--- src/rtl/bht_two_bit_predictor.sv ---
// Branch history table of 2-bit saturating counters with optional gshare-style
// global history folded into the index. Lookup is combinational; updates land on clk.
module bht_two_bit_predictor #(
  parameter int         num_addr_bits = 5,
  parameter int         ghr_bits      = 0,
  parameter logic [1:0] init_state    = 2'b01,
  localparam int        GHR_W         = (ghr_bits > 0) ? ghr_bits : 1
) (
  input  logic             clk,
  input  logic             reset,
  input  logic [15:0]      mem_address_IF,
  input  logic             br_instruction,
  output logic             prediction,
  input  logic [15:0]      mem_address_WB,
  input  logic             taken,
  input  logic             not_taken,
  output logic [GHR_W-1:0] ghr_out,
  output logic [15:0]      update_count
);

  localparam int ENTRIES = 1 << num_addr_bits;

  logic [1:0]               r_table [0:ENTRIES-1];
  logic [GHR_W-1:0]         r_ghr;
  logic [15:0]              r_update_count;

  logic [num_addr_bits-1:0] w_ghr_ext;
  logic [num_addr_bits-1:0] w_if_idx;
  logic [num_addr_bits-1:0] w_wb_idx;
  logic [GHR_W-1:0]         w_ghr_next;
  logic                     w_upd_taken;
  logic                     w_upd_not_taken;
  logic                     w_upd_any;
  logic [1:0]               w_if_entry;
  logic [1:0]               w_wb_entry;
  logic [3:0]               w_unused_addr;

  function automatic logic [1:0] sat_inc(input logic [1:0] c);
    if (c == 2'b11) begin
      sat_inc = 2'b11;
    end else begin
      sat_inc = c + 2'b01;
    end
  endfunction

  function automatic logic [1:0] sat_dec(input logic [1:0] c);
    if (c == 2'b00) begin
      sat_dec = 2'b00;
    end else begin
      sat_dec = c - 2'b01;
    end
  endfunction

  // Word-aligned PC bits and bits above the index never reach the table.
  assign w_unused_addr = {mem_address_IF[0], mem_address_WB[0],
                          ^mem_address_IF[15:num_addr_bits+1],
                          ^mem_address_WB[15:num_addr_bits+1]};

  always_comb begin
    w_ghr_ext              = '0;
    w_ghr_ext[GHR_W-1:0]   = r_ghr;
  end

  assign w_if_idx = mem_address_IF[num_addr_bits:1] ^ w_ghr_ext;
  assign w_wb_idx = mem_address_WB[num_addr_bits:1] ^ w_ghr_ext;

  assign w_upd_taken     = taken & ~not_taken;
  assign w_upd_not_taken = not_taken & ~taken;
  assign w_upd_any       = w_upd_taken | w_upd_not_taken;

  // History shift; with no history configured the register stays pinned at zero.
  generate
    if (ghr_bits > 1) begin : g_ghr_multi
      assign w_ghr_next = {r_ghr[GHR_W-2:0], taken};
    end else if (ghr_bits == 1) begin : g_ghr_single
      assign w_ghr_next = taken;
    end else begin : g_ghr_none
      assign w_ghr_next = '0;
    end
  endgenerate

  assign w_if_entry = r_table[w_if_idx];
  assign w_wb_entry = r_table[w_wb_idx];

  // Reads see the pre-update counter; writes become visible next cycle.
  assign prediction   = br_instruction & w_if_entry[1];
  assign ghr_out      = r_ghr;
  assign update_count = r_update_count;

  always_ff @(posedge clk) begin
    if (reset) begin
      for (int i = 0; i < ENTRIES; i++) begin
        r_table[i] <= init_state;
      end
    end else if (w_upd_taken) begin
      r_table[w_wb_idx] <= sat_inc(w_wb_entry);
    end else if (w_upd_not_taken) begin
      r_table[w_wb_idx] <= sat_dec(w_wb_entry);
    end
  end

  always_ff @(posedge clk) begin
    if (reset) begin
      r_ghr          <= '0;
      r_update_count <= 16'h0000;
    end else if (w_upd_any) begin
      r_ghr          <= w_ghr_next;
      r_update_count <= r_update_count + 16'h0001;
    end
  end

endmodule
--- config.mk ---
export PLATFORM = asap7
export DESIGN_NAME = bht_two_bit_predictor
export DESIGN_NICKNAME = d
export VERILOG_FILES = /design/src/rtl/bht_two_bit_predictor.sv
export SDC_FILE = /design/constraint.sdc
export NUM_CORES = 1
export LEC_CHECK = 0
export BUFFER_PORTS_ARGS = -buffer_cell BUFx2_ASAP7_75t_R
export CORE_MARGIN = 1
export CORE_UTILIZATION = 54
export CORNER = BC
export CTS_CLUSTER_DIAMETER = 15
export CTS_CLUSTER_SIZE = 30
export DETAILED_ROUTE_END_ITERATION = 6
export PLACE_DENSITY_LB_ADDON = 0.25
export SYNTH_ARGS = -nofsm -noshare
export SYNTH_HDL_FRONTEND = slang
export SYNTH_SLANG_ARGS = --single-unit
export TNS_END_PERCENT = 30
--- constraint.sdc ---
# times in ps, capacitances in fF
create_clock -name clk -period 220 [get_ports clk]
set_input_delay 33 -clock clk [delete_from_list [all_inputs] [get_ports clk]]
set_output_delay 33 -clock clk [all_outputs]
set_load 1 [all_outputs]
==> flow_summary_export.csv, run 1 <==
group,metric,value,unit
pwr,ir_drop,9.805,mV
setup_path,startpoint,"r_table[10][1]",
yosys,synth_top_cells_by_area,"DFFHQNx1 34%, OR3x1 8.5%, INVx1 8.1%, OA21x2 6.8%, AO21x1 6.7%",
layout,final_core_util,0.6373,
yosys,syn_avg_cell_area,0.1096,sq um
pwr,powerDensity,15460,nW/um^2
run_status,violations,"setup timing",
die,die_w,13.20,microns
sta,timing.final.hold_violations,0,
global_routing,grt_max_degree,27,
hold_path,hp-class,"input port to register",
drt,drtPass1Iterations,4,
drt,drt_iter0_drc,114,
flow_run,max_cap_viol_count,0,
die,die_h,13.20,microns
global_routing,grt_usage,0.1044,
sta,finalCritPeriodShare,1.155,
run_status,status,"complete, but fails checks",
yosys,synth-seq-cells,80,
sta,max-slew-margin-rel,0.8129,
sta,clock_skew,3.275,ps
cts,clk_pin_slew,21,ps
yosys,async_flop_share,0,
cts,cts.path.max_buffers,2,
drt,detail-route-antenna-nets,0,
yosys,synth_common_cells,"125 x INVx1, 80 x DFFHQNx1, 66 x OR3x1, 52 x AO21x1, 45 x OA21x2",
yosys,synth_ff_type,"DFFHQNx1",
yosys,synth_area,67.71,sq um
placement,gp_congestion,0.6160,
cts,cts_sinks,80,
global_routing,grt_remaining_overflow,0,
layout,nNetsFinal,730,
layout,drive_above_1_share,0.3181,
yosys,synth_cell_types,27,
sta,tightest_slew,59.86,ps
yosys,ys_seq_area_frac,0.3445,
die,die_area,174.2,sq um
setup_path,r2r-start,"r_table[20][0]",
yosys,syn_inst,618,
cts,clk_latency,49,ps
die,io_pins,55,
drt,viasPerCell,7.000,
layout,antenna_cells,0,
drt,vias,5460,
pwr,finalPower,0.001213,W
yosys,yosysWarnings,1,
cts,cts_tree,"built",
die,coreArea,123.1,sq um
pwr,p_leak,56.23,nW
yosys,synth_top_area_cell,"DFFHQNx1",
placement,dpl_worst_slack,-34.11,ps
layout,syn_to_final_growth,15.91,%
setup_path,worst-path-max-fanout,2,
sta,setup_slack,-34.08,ps
sta,drv_slew,0,
hold_path,hold_start,"mem_address_WB[4]",
placement,io_buffer_count,31,
sta,period_needed,254.1,ps
yosys,postSynthNetCount,655,
global_routing,grt_pass1_vias,5006,
drt,wl,1.490,mm
sta,rsz0062_at_grt,"yes",
placement,dp_hpwl,1.110,mm
yosys,synth_top_area_frac,0.3445,
setup_path,start_kind,"register",
setup_path,worstPathArrival,221,ps
cts,cts_buffers,9,
setup_path,worst-setup-path-type,"register to primary output",
setup_path,cp-end-kind,"primary output",
yosys,yosysMostFrequentCell,"INVx1",
drt,wl_per_cell,1.910,microns
cts,clockRootBuffer,"BUFx4",
drt,drc_errors,0,
sta,finalSetupViolCount,44,
global_routing,grt_pass1_wl,2.356,mm
die,start_util,0.5498,
cts,cts_max_level,3,
die,row_count,41,
sta,max_freq,3936,MHz
setup_path,crit_required,187,ps
[placed cells by master (no fill, tap or decap), drive strengths merged, types with 8 or more instances in the layout]
master and count:
DFFHQN 80, OR4 8, OA211 21, OR2 13
OA21 45, XNOR2 8, INV 129, NAND2 44
AO21 52, NOR2 31, AND2 18, AND3 41
AO32 8, OR3 66, BUF 109
[worst paths after layout]
check | to | slack, ps | cells past startpoint
setup / recovery | prediction | -34 | 8
hold / removal | r_table[24][1] | 13 | 3
setup reg to reg | r_table[9][1] | -7 | 8
hold reg to reg | r_table[19][0] | 48 | 2
[layer usage]
| layer | routed length, microns | up-vias | GRT usage |
|---|---|---|---|
| M7 | 0 | - | 0 |
| M6 | 0 | 0 | 0 |
| M5 | 43 | 0 | 0.03538 |
| M4 | 150 | 42 | 0.02463 |
| M3 | 702 | 334 | 0.2036 |
| M2 | 594 | 2910 | 0.2473 |
| M1 | - | 2174 | - |
[cells by family after synthesis]
logic type	Yosys count	share of synthesized area
AO/OA/AOI/OAI	133	0.1975
XOR/XNOR	8	0.01938
adder cells (fa/ha/maj)	2	0.003876
buffers and inverters	158	0.1206
flip-flops	80	0.3445
other	1	0.0006460
AND/OR/NAND/NOR	236	0.3135
[layout make-up]
cell class | count | area [sq um]
clock buffers | 12 | 1.706
clock inverters | 4 | 0.3791
fillers | 672 | 44.66
inverters | 125 | 5.482
multi-input cells | 379 | 36.29
flip-flops and latches | 80 | 23.33
well taps | 82 | 2.391
tie cells | 1 | 0.04374
repair buffers | 97 | 8.865
[power breakdown]
| group | internal, W | switching, W | leakage, nW |
|---|---|---|---|
| Sequential | 0.000555 | 0.00000472 | 11.9 |
| Combinational | 0.000104 | 0.000123 | 42.6 |
| Clock | 0.000213 | 0.000213 | 1.75 |
[flip-flops by register name (all words and copies together), names as in the netlist]
name          cells
r_table          64
update_count     16
[through the flow]
step	cells	hold slack, ps	cell area (sq um)	setup TNS [ps]
CTS	778	11.36	78.13	-39.51
detailed placement	758	47.16	75.68	-2066
finish	780	12.84	78.48	-182.3
global route	780	11.22	78.48	-363.1
floorplan	618	45.46	68.58	-492.6
global placement	758	46.71	75.68	-2101
[repair_timing]
item | CTS | global route
gates resized for setup | 2 | 7
hold buffers | 0 | 0
setup endpoints to repair | 12 | 67
pin swaps | 18 | 6
gates cloned | 1 | 1
setup buffers | 3 | 1
[critical path: stages (launching register included)]
cell and delay, ps:
DFFHQNx1 41, BUFx3 16, NAND2x1 6, OA211x2 27, AO21x1 16, OA211x2 21
OR3x1 20, AND3x1 12, BUFx3 12
Power figures use the tool's default switching activity.
==> inputs of run 2 (changes only) <==
- CORE_UTILIZATION: 54 -> 38
- SKIP_LAST_GASP: default -> 1
==> run 2 against run 1 <==
The flow still finishes with violations (setup timing). Sequential power about the same. Via count is 0.77% lower. Non-clock buffer count rose by 12. Clock skew grew 0.26 ps. Largest cell class unchanged. First-iteration DRC count decreased by 23%. Worst hold slack gained 8.6 ps.
==> flow_summary_export.csv, run 2 (synthesized netlist as in run 1, its figures left out) <==
group,metric,value,unit
run_status,status,"complete, but fails checks",
setup_path,r2r-start,"r_table[21][0]",
setup_path,worst_r2r_path_depth,8,
layout,final_core_util,0.4586,
placement,placed_cells,784,
layout,num-fill-cells,917,
cts,cts_tree,"built",
placement,gp_congestion,0.6160,
drt,wl_m3,752,microns
die,coreArea,175.7,sq um
setup_path,start_kind,"register",
drt,drtPass1Iterations,4,
pwr,finalPower,0.001330,W
drt,m2_length,637,microns
drt,m4_length,120,microns
cts,cts_sinks,80,
placement,io_buffer_count,31,
layout,fin_area,80.60,sq um
hold_path,hold-path-cell-count,3,
sta,tightest_slew,61.00,ps
drt,detail-route-antenna-nets,0,
drt,wl,1.548,mm
setup_path,worst-path-max-fanout,2,
run_status,violations,"setup timing",
layout,largest_register_ffs,64,
layout,regArea,23.33,sq um
layout,final_common_cell,"INVx1",
sta,finalCritPeriodShare,1.170,
hold_path,hp-class,"input port to register",
sta,drv_slew,0,
drt,drc_errors,0,
setup_path,slowest_stage,"DFFHQNx1",
layout,multi_input_comb_area,36.29,sq um
setup_path,path_buf_inv,2,
setup_path,crit_required,187,ps
die,die_w,15.35,microns
pwr,p_leak,58.43,nW
sta,rsz0062_at_grt,"yes",
hold_path,hold_start,"mem_address_WB[4]",
cts,cts_max_level,3,
die,start_util,0.3853,
drt,wl_per_cell,1.916,microns
layout,antenna_cells,0,
sta,finalSetupViolCount,51,
sta,max-slew-margin-rel,0.8094,
sta,max_freq,3884,MHz
cts,cts.path.max_buffers,2,
hold_path,timing.hold.worst_endpoint,"r_table[31][1]",
global_routing,grt_usage,0.08314,
sta,clock_skew,3.536,ps
pwr,ir_drop,5.195,mV
sta,timing.final.hold_violations,0,
die,row_count,49,
drt,viasPerCell,6.705,
pwr,powerDensity,16500,nW/um^2
die,io_pins,55,
global_routing,grt_pass1_vias,4981,
setup_path,cp-end-kind,"primary output",
cts,clk_pin_slew,20,ps
global_routing,grt_remaining_overflow,0,
global_routing,grt_pass1_wl,2.456,mm
sta,period_needed,257.5,ps
setup_path,slowest_delay,41,ps
layout,drive_above_1_share,0.3296,
global_routing,grt_max_degree,26,
placement,dp_hpwl,1.164,mm
layout,syn_to_final_growth,19.03,%
setup_path,worst-setup-path-type,"register to primary output",
setup_path,path_cells,"BUFx3, NAND2x1, OA211x2, OR3x1, OA211x2, OR3x1, AND3x1, BUFx2",
layout,nNetsFinal,742,
cts,clockRootBuffer,"BUFx4",
cts,cts_buffers,9,
die,die_area,235.6,sq um
placement,place_area,76.97,sq um
layout,stdcell_count,808,
cts,cts_hold_buffers,0,
setup_path,worstPathArrival,224,ps
layout,final_cell_mix,"124 x INVx1, 80 x DFFHQNx1, 66 x OR3x1, 66 x BUFx3, 52 x AO21x1",
die,die_h,15.35,microns
setup_path,reg2reg_slack,-6,ps
drt,vias,5418,
setup_path,critPathTopFamily,"simple AND/OR/NAND/NOR gates",
drt,drt_iter0_drc,88,
flow_run,max_cap_viol_count,0,
sta,setup_slack,-37.46,ps
cts,clk_latency,49,ps
setup_path,timing.rr.end,"r_table[13][1]",
layout,top_register,"r_table",
## run 2: layer usage
metal,vias to the layer above,track usage,share of wire
M1,2197,-,-
M2,2900,0.1926,0.41
M3,278,0.1667,0.49
M4,43,0.02164,0.078
M5,0,0.02303,0.024
M6,0,0,0
M7,-,0,0
## run 2: area by class of cell
class                      count  share of cell area
clock buffer                  16             0.03491
inverter                     125             0.06802
multi-input combinational    379              0.4503
sequential                    80              0.2894
tap                           98             0.03546
tie                            1           0.0005427
timing repair buffer         109              0.1214
## run 2: worst max-delay path by stage
stage,startpoint,end,slack [ps],depth (start not counted)
floorplan,update_count[3],update_count[15],-24,7
global placement,mem_address_WB[2],r_table[13][1],-40,10
detailed placement,mem_address_WB[2],r_table[11][1],-41,10
CTS,r_table[15][1],prediction,-39,8
global route,r_table[15][1],prediction,-45,8
finish,r_table[15][1],prediction,-37,8
## run 2: worst reg2reg max path, stage delays in order, from the launching register on
cell and delay [ps]:
DFFHQNx1 48, NOR2x2 9, AO21x1 16, AO32x1 21
OR5x1 36, OR3x1 25, MAJx2 30, BUFx6f 20
OA21x2 20
## run 2: what timing repair did
action	4_1_cts	5_1_grt
setup endpoints to repair	20	67
gates resized for setup	0	5
pin swaps	8	13
setup buffers	4	3
endpoints found under the hold margin	0	0
gates cloned	1	0
## run 2: report_power, final
group	total [W]	switching (W)	internal [W]
combinational	0.000226	0.000123	0.000103
clock	0.000543	0.000202	0.000341
sequential	0.000561	0.00000460	0.000556
total	0.00133	0.000330	0.00100
## run 2: through the flow
| stage | hold slack [ps] | setup slack [ps] | TNS [ps] |
|---|---|---|---|
| 3_5_place_dp | 46.83 | -40.87 | -2430 |
| 5_1_grt | 20.07 | -44.62 | -457.3 |
| 3_3_place_gp | 46.91 | -39.97 | -2379 |
| 6_report | 21.40 | -37.46 | -153.4 |
| 2_1_floorplan | 45.46 | -24.03 | -492.6 |
| 4_1_cts | 20.41 | -38.56 | -130.2 |
==> inputs of run 3 (changes only) <==
- MAX_ROUTING_LAYER: default -> M5
==> run 3 against run 2 <==
The run still ends with setup timing unresolved. Clock-buffer cell count down 4. Cell area fell by 0.13%. Wire length rose by 1.6%. Combinational power rose by 4%. Worst hold slack lost 0.71 ps. Die area stayed put. Utilization fell by 0.058 points. Global-route usage increased by 2.5 points. Clock skew decreased by 0.43 ps.
==> flow_summary_export.csv, run 3 (synthesized netlist as in run 1, its figures left out) <==
group,metric,value,unit
layout,nNetsFinal,748,
sta,timing.final.hold_violations,0,
layout,antenna_cells,0,
layout,syn_to_final_growth,18.88,%
sta,rsz0062_at_grt,"yes",
pwr,finalPower,0.001242,W
cts,cts_buffers,9,
layout,final_cell_mix,"124 x INVx1, 80 x DFFHQNx1, 72 x BUFx3",
drt,drtPass1Iterations,4,
setup_path,start_kind,"register",
placement,placed_cells,787,
cts,clk_pin_slew,20,ps
sta,max_freq,3814,MHz
drt,wl_m3,777,microns
placement,dpl_worst_slack,-38.24,ps
pwr,switchingPower,0.0003456,W
hold_path,hp-class,"input port to register",
sta,tightest_slew,54.52,ps
drt,wl_per_cell,1.931,microns
die,io_pins,55,
placement,io_buffer_count,31,
setup_path,reg2reg_slack,-7,ps
die,row_count,49,
drt,m2_length,648,microns
cts,cts.path.max_buffers,2,
pwr,power.internal,0.0008968,W
cts,cts_tree,"built",
placement,dp_hpwl,1.156,mm
die,die_h,15.35,microns
drt,detail-route-antenna-nets,0,
pwr,switching_share,0.2782,
layout,drive_above_1_share,0.3352,
pwr,powerDensity,15430,nW/um^2
die,coreArea,175.7,sq um
global_routing,grt_pass1_vias,4967,
global_routing,grt_remaining_overflow,0,
run_status,status,"complete, but fails checks",
sta,drv_slew,0,
layout,final_common_cell,"INVx1",
sta,setup_slack,-42.22,ps
pwr,p_comb_frac,0.190,
sta,finalCritPeriodShare,1.192,
placement,gp_congestion,0.6801,
sta,max-slew-margin-rel,0.8296,
run_status,violations,"setup timing",
pwr,p_leak,58.19,nW
layout,num-fill-cells,926,
layout,top_register,"r_table",
sta,clock_skew,3.103,ps
sta,finalSetupViolCount,60,
placement,place_area,77.23,sq um
layout,regArea,23.33,sq um
pwr,ir_drop,4.230,mV
flow_run,max_cap_viol_count,0,
setup_path,worst-path-max-fanout,2,
layout,fin_area,80.50,sq um
drt,vias,5459,
global_routing,grt_pass1_wl,2.437,mm
global_routing,grt_max_degree,26,
setup_path,cp-end-kind,"primary output",
die,die_area,235.6,sq um
setup_path,worst-setup-path-type,"register to primary output",
drt,drt_iter0_drc,106,
layout,largest_register_ffs,64,
pwr,clkPwrFrac,0.359,
drt,m4_length,114,microns
layout,multi_input_comb_area,36.29,sq um
pwr,seqPwrFrac,0.451,
die,start_util,0.3853,
setup_path,worstPathArrival,229,ps
cts,cts_max_level,3,
global_routing,grt_usage,0.1077,
cts,clockRootBuffer,"BUFx4",
cts,cts_sinks,80,
cts,clk_latency,49,ps
die,die_w,15.35,microns
layout,stdcell_count,814,
setup_path,crit_required,187,ps
drt,drc_errors,0,
drt,viasPerCell,6.706,
sta,tns,-248.9,ps
sta,period_needed,262.2,ps
drt,wl,1.572,mm
-- run 3: power by group through the flow --
stage | clock network, W | logic [W] | registers, W
CTS | 0.000449 | 0.000226 | 0.000560
global placement | 0 | 0.000220 | 0.000583
finish | 0.000446 | 0.000236 | 0.000560
detailed placement | 0 | 0.000221 | 0.000583
global route | 0.000464 | 0.000246 | 0.000560
floorplan | 0 | 0.000163 | 0.000584
-- run 3: layer usage --
layer	vias up	track usage	part of all wire
M5	0	0.02391	0.020
M7	-	-	0
M6	0	-	0
M4	29	0.01908	0.073
M3	239	0.1730	0.49
M1	2209	-	-
M2	2982	0.1849	0.41
-- run 3: final timing paths --
check                         start  depth (start not counted)          endpoint
setup / recovery     r_table[15][1]                          8        prediction
hold / removal    mem_address_WB[4]                          3    r_table[31][1]
setup reg to reg     r_table[15][1]                          9    r_table[22][0]
hold reg to reg    update_count[11]                          2  update_count[11]
-- run 3: stage by stage --
stage,hold slack (ps),utilization
final,20.69,0.4580
after CTS,18.27,0.4564
after global routing,18.00,0.4580
after detailed placement,47.06,0.4394
after global placement,46.92,0.4394
after floorplan,45.46,-
-- run 3: area by class of cell --
class	count	share of cell area
tie	1	0.0005434
multi-input combinational	379	0.4508
clock inverter	4	0.004528
tap	98	0.03550
timing repair buffer	115	0.1281
clock buffer	12	0.02264
inverter	125	0.06810
sequential	80	0.2898
-- run 3: repair_timing --
action	in CTS	in global routing
pin swaps	8	15
setup buffers	8	1
hold buffers	0	0
endpoints found under the setup margin	29	68
gates cloned	1	2
gates resized for setup	1	6
-- run 3: critical path, stage by stage (launching register included) --
cell and delay [ps]:
DFFHQNx1 41, BUFx3 16, NAND2x1 6, OA211x2 25, OR3x1 21, OA211x2 27
OR3x1 19, AND3x1 12, BUFx3 13
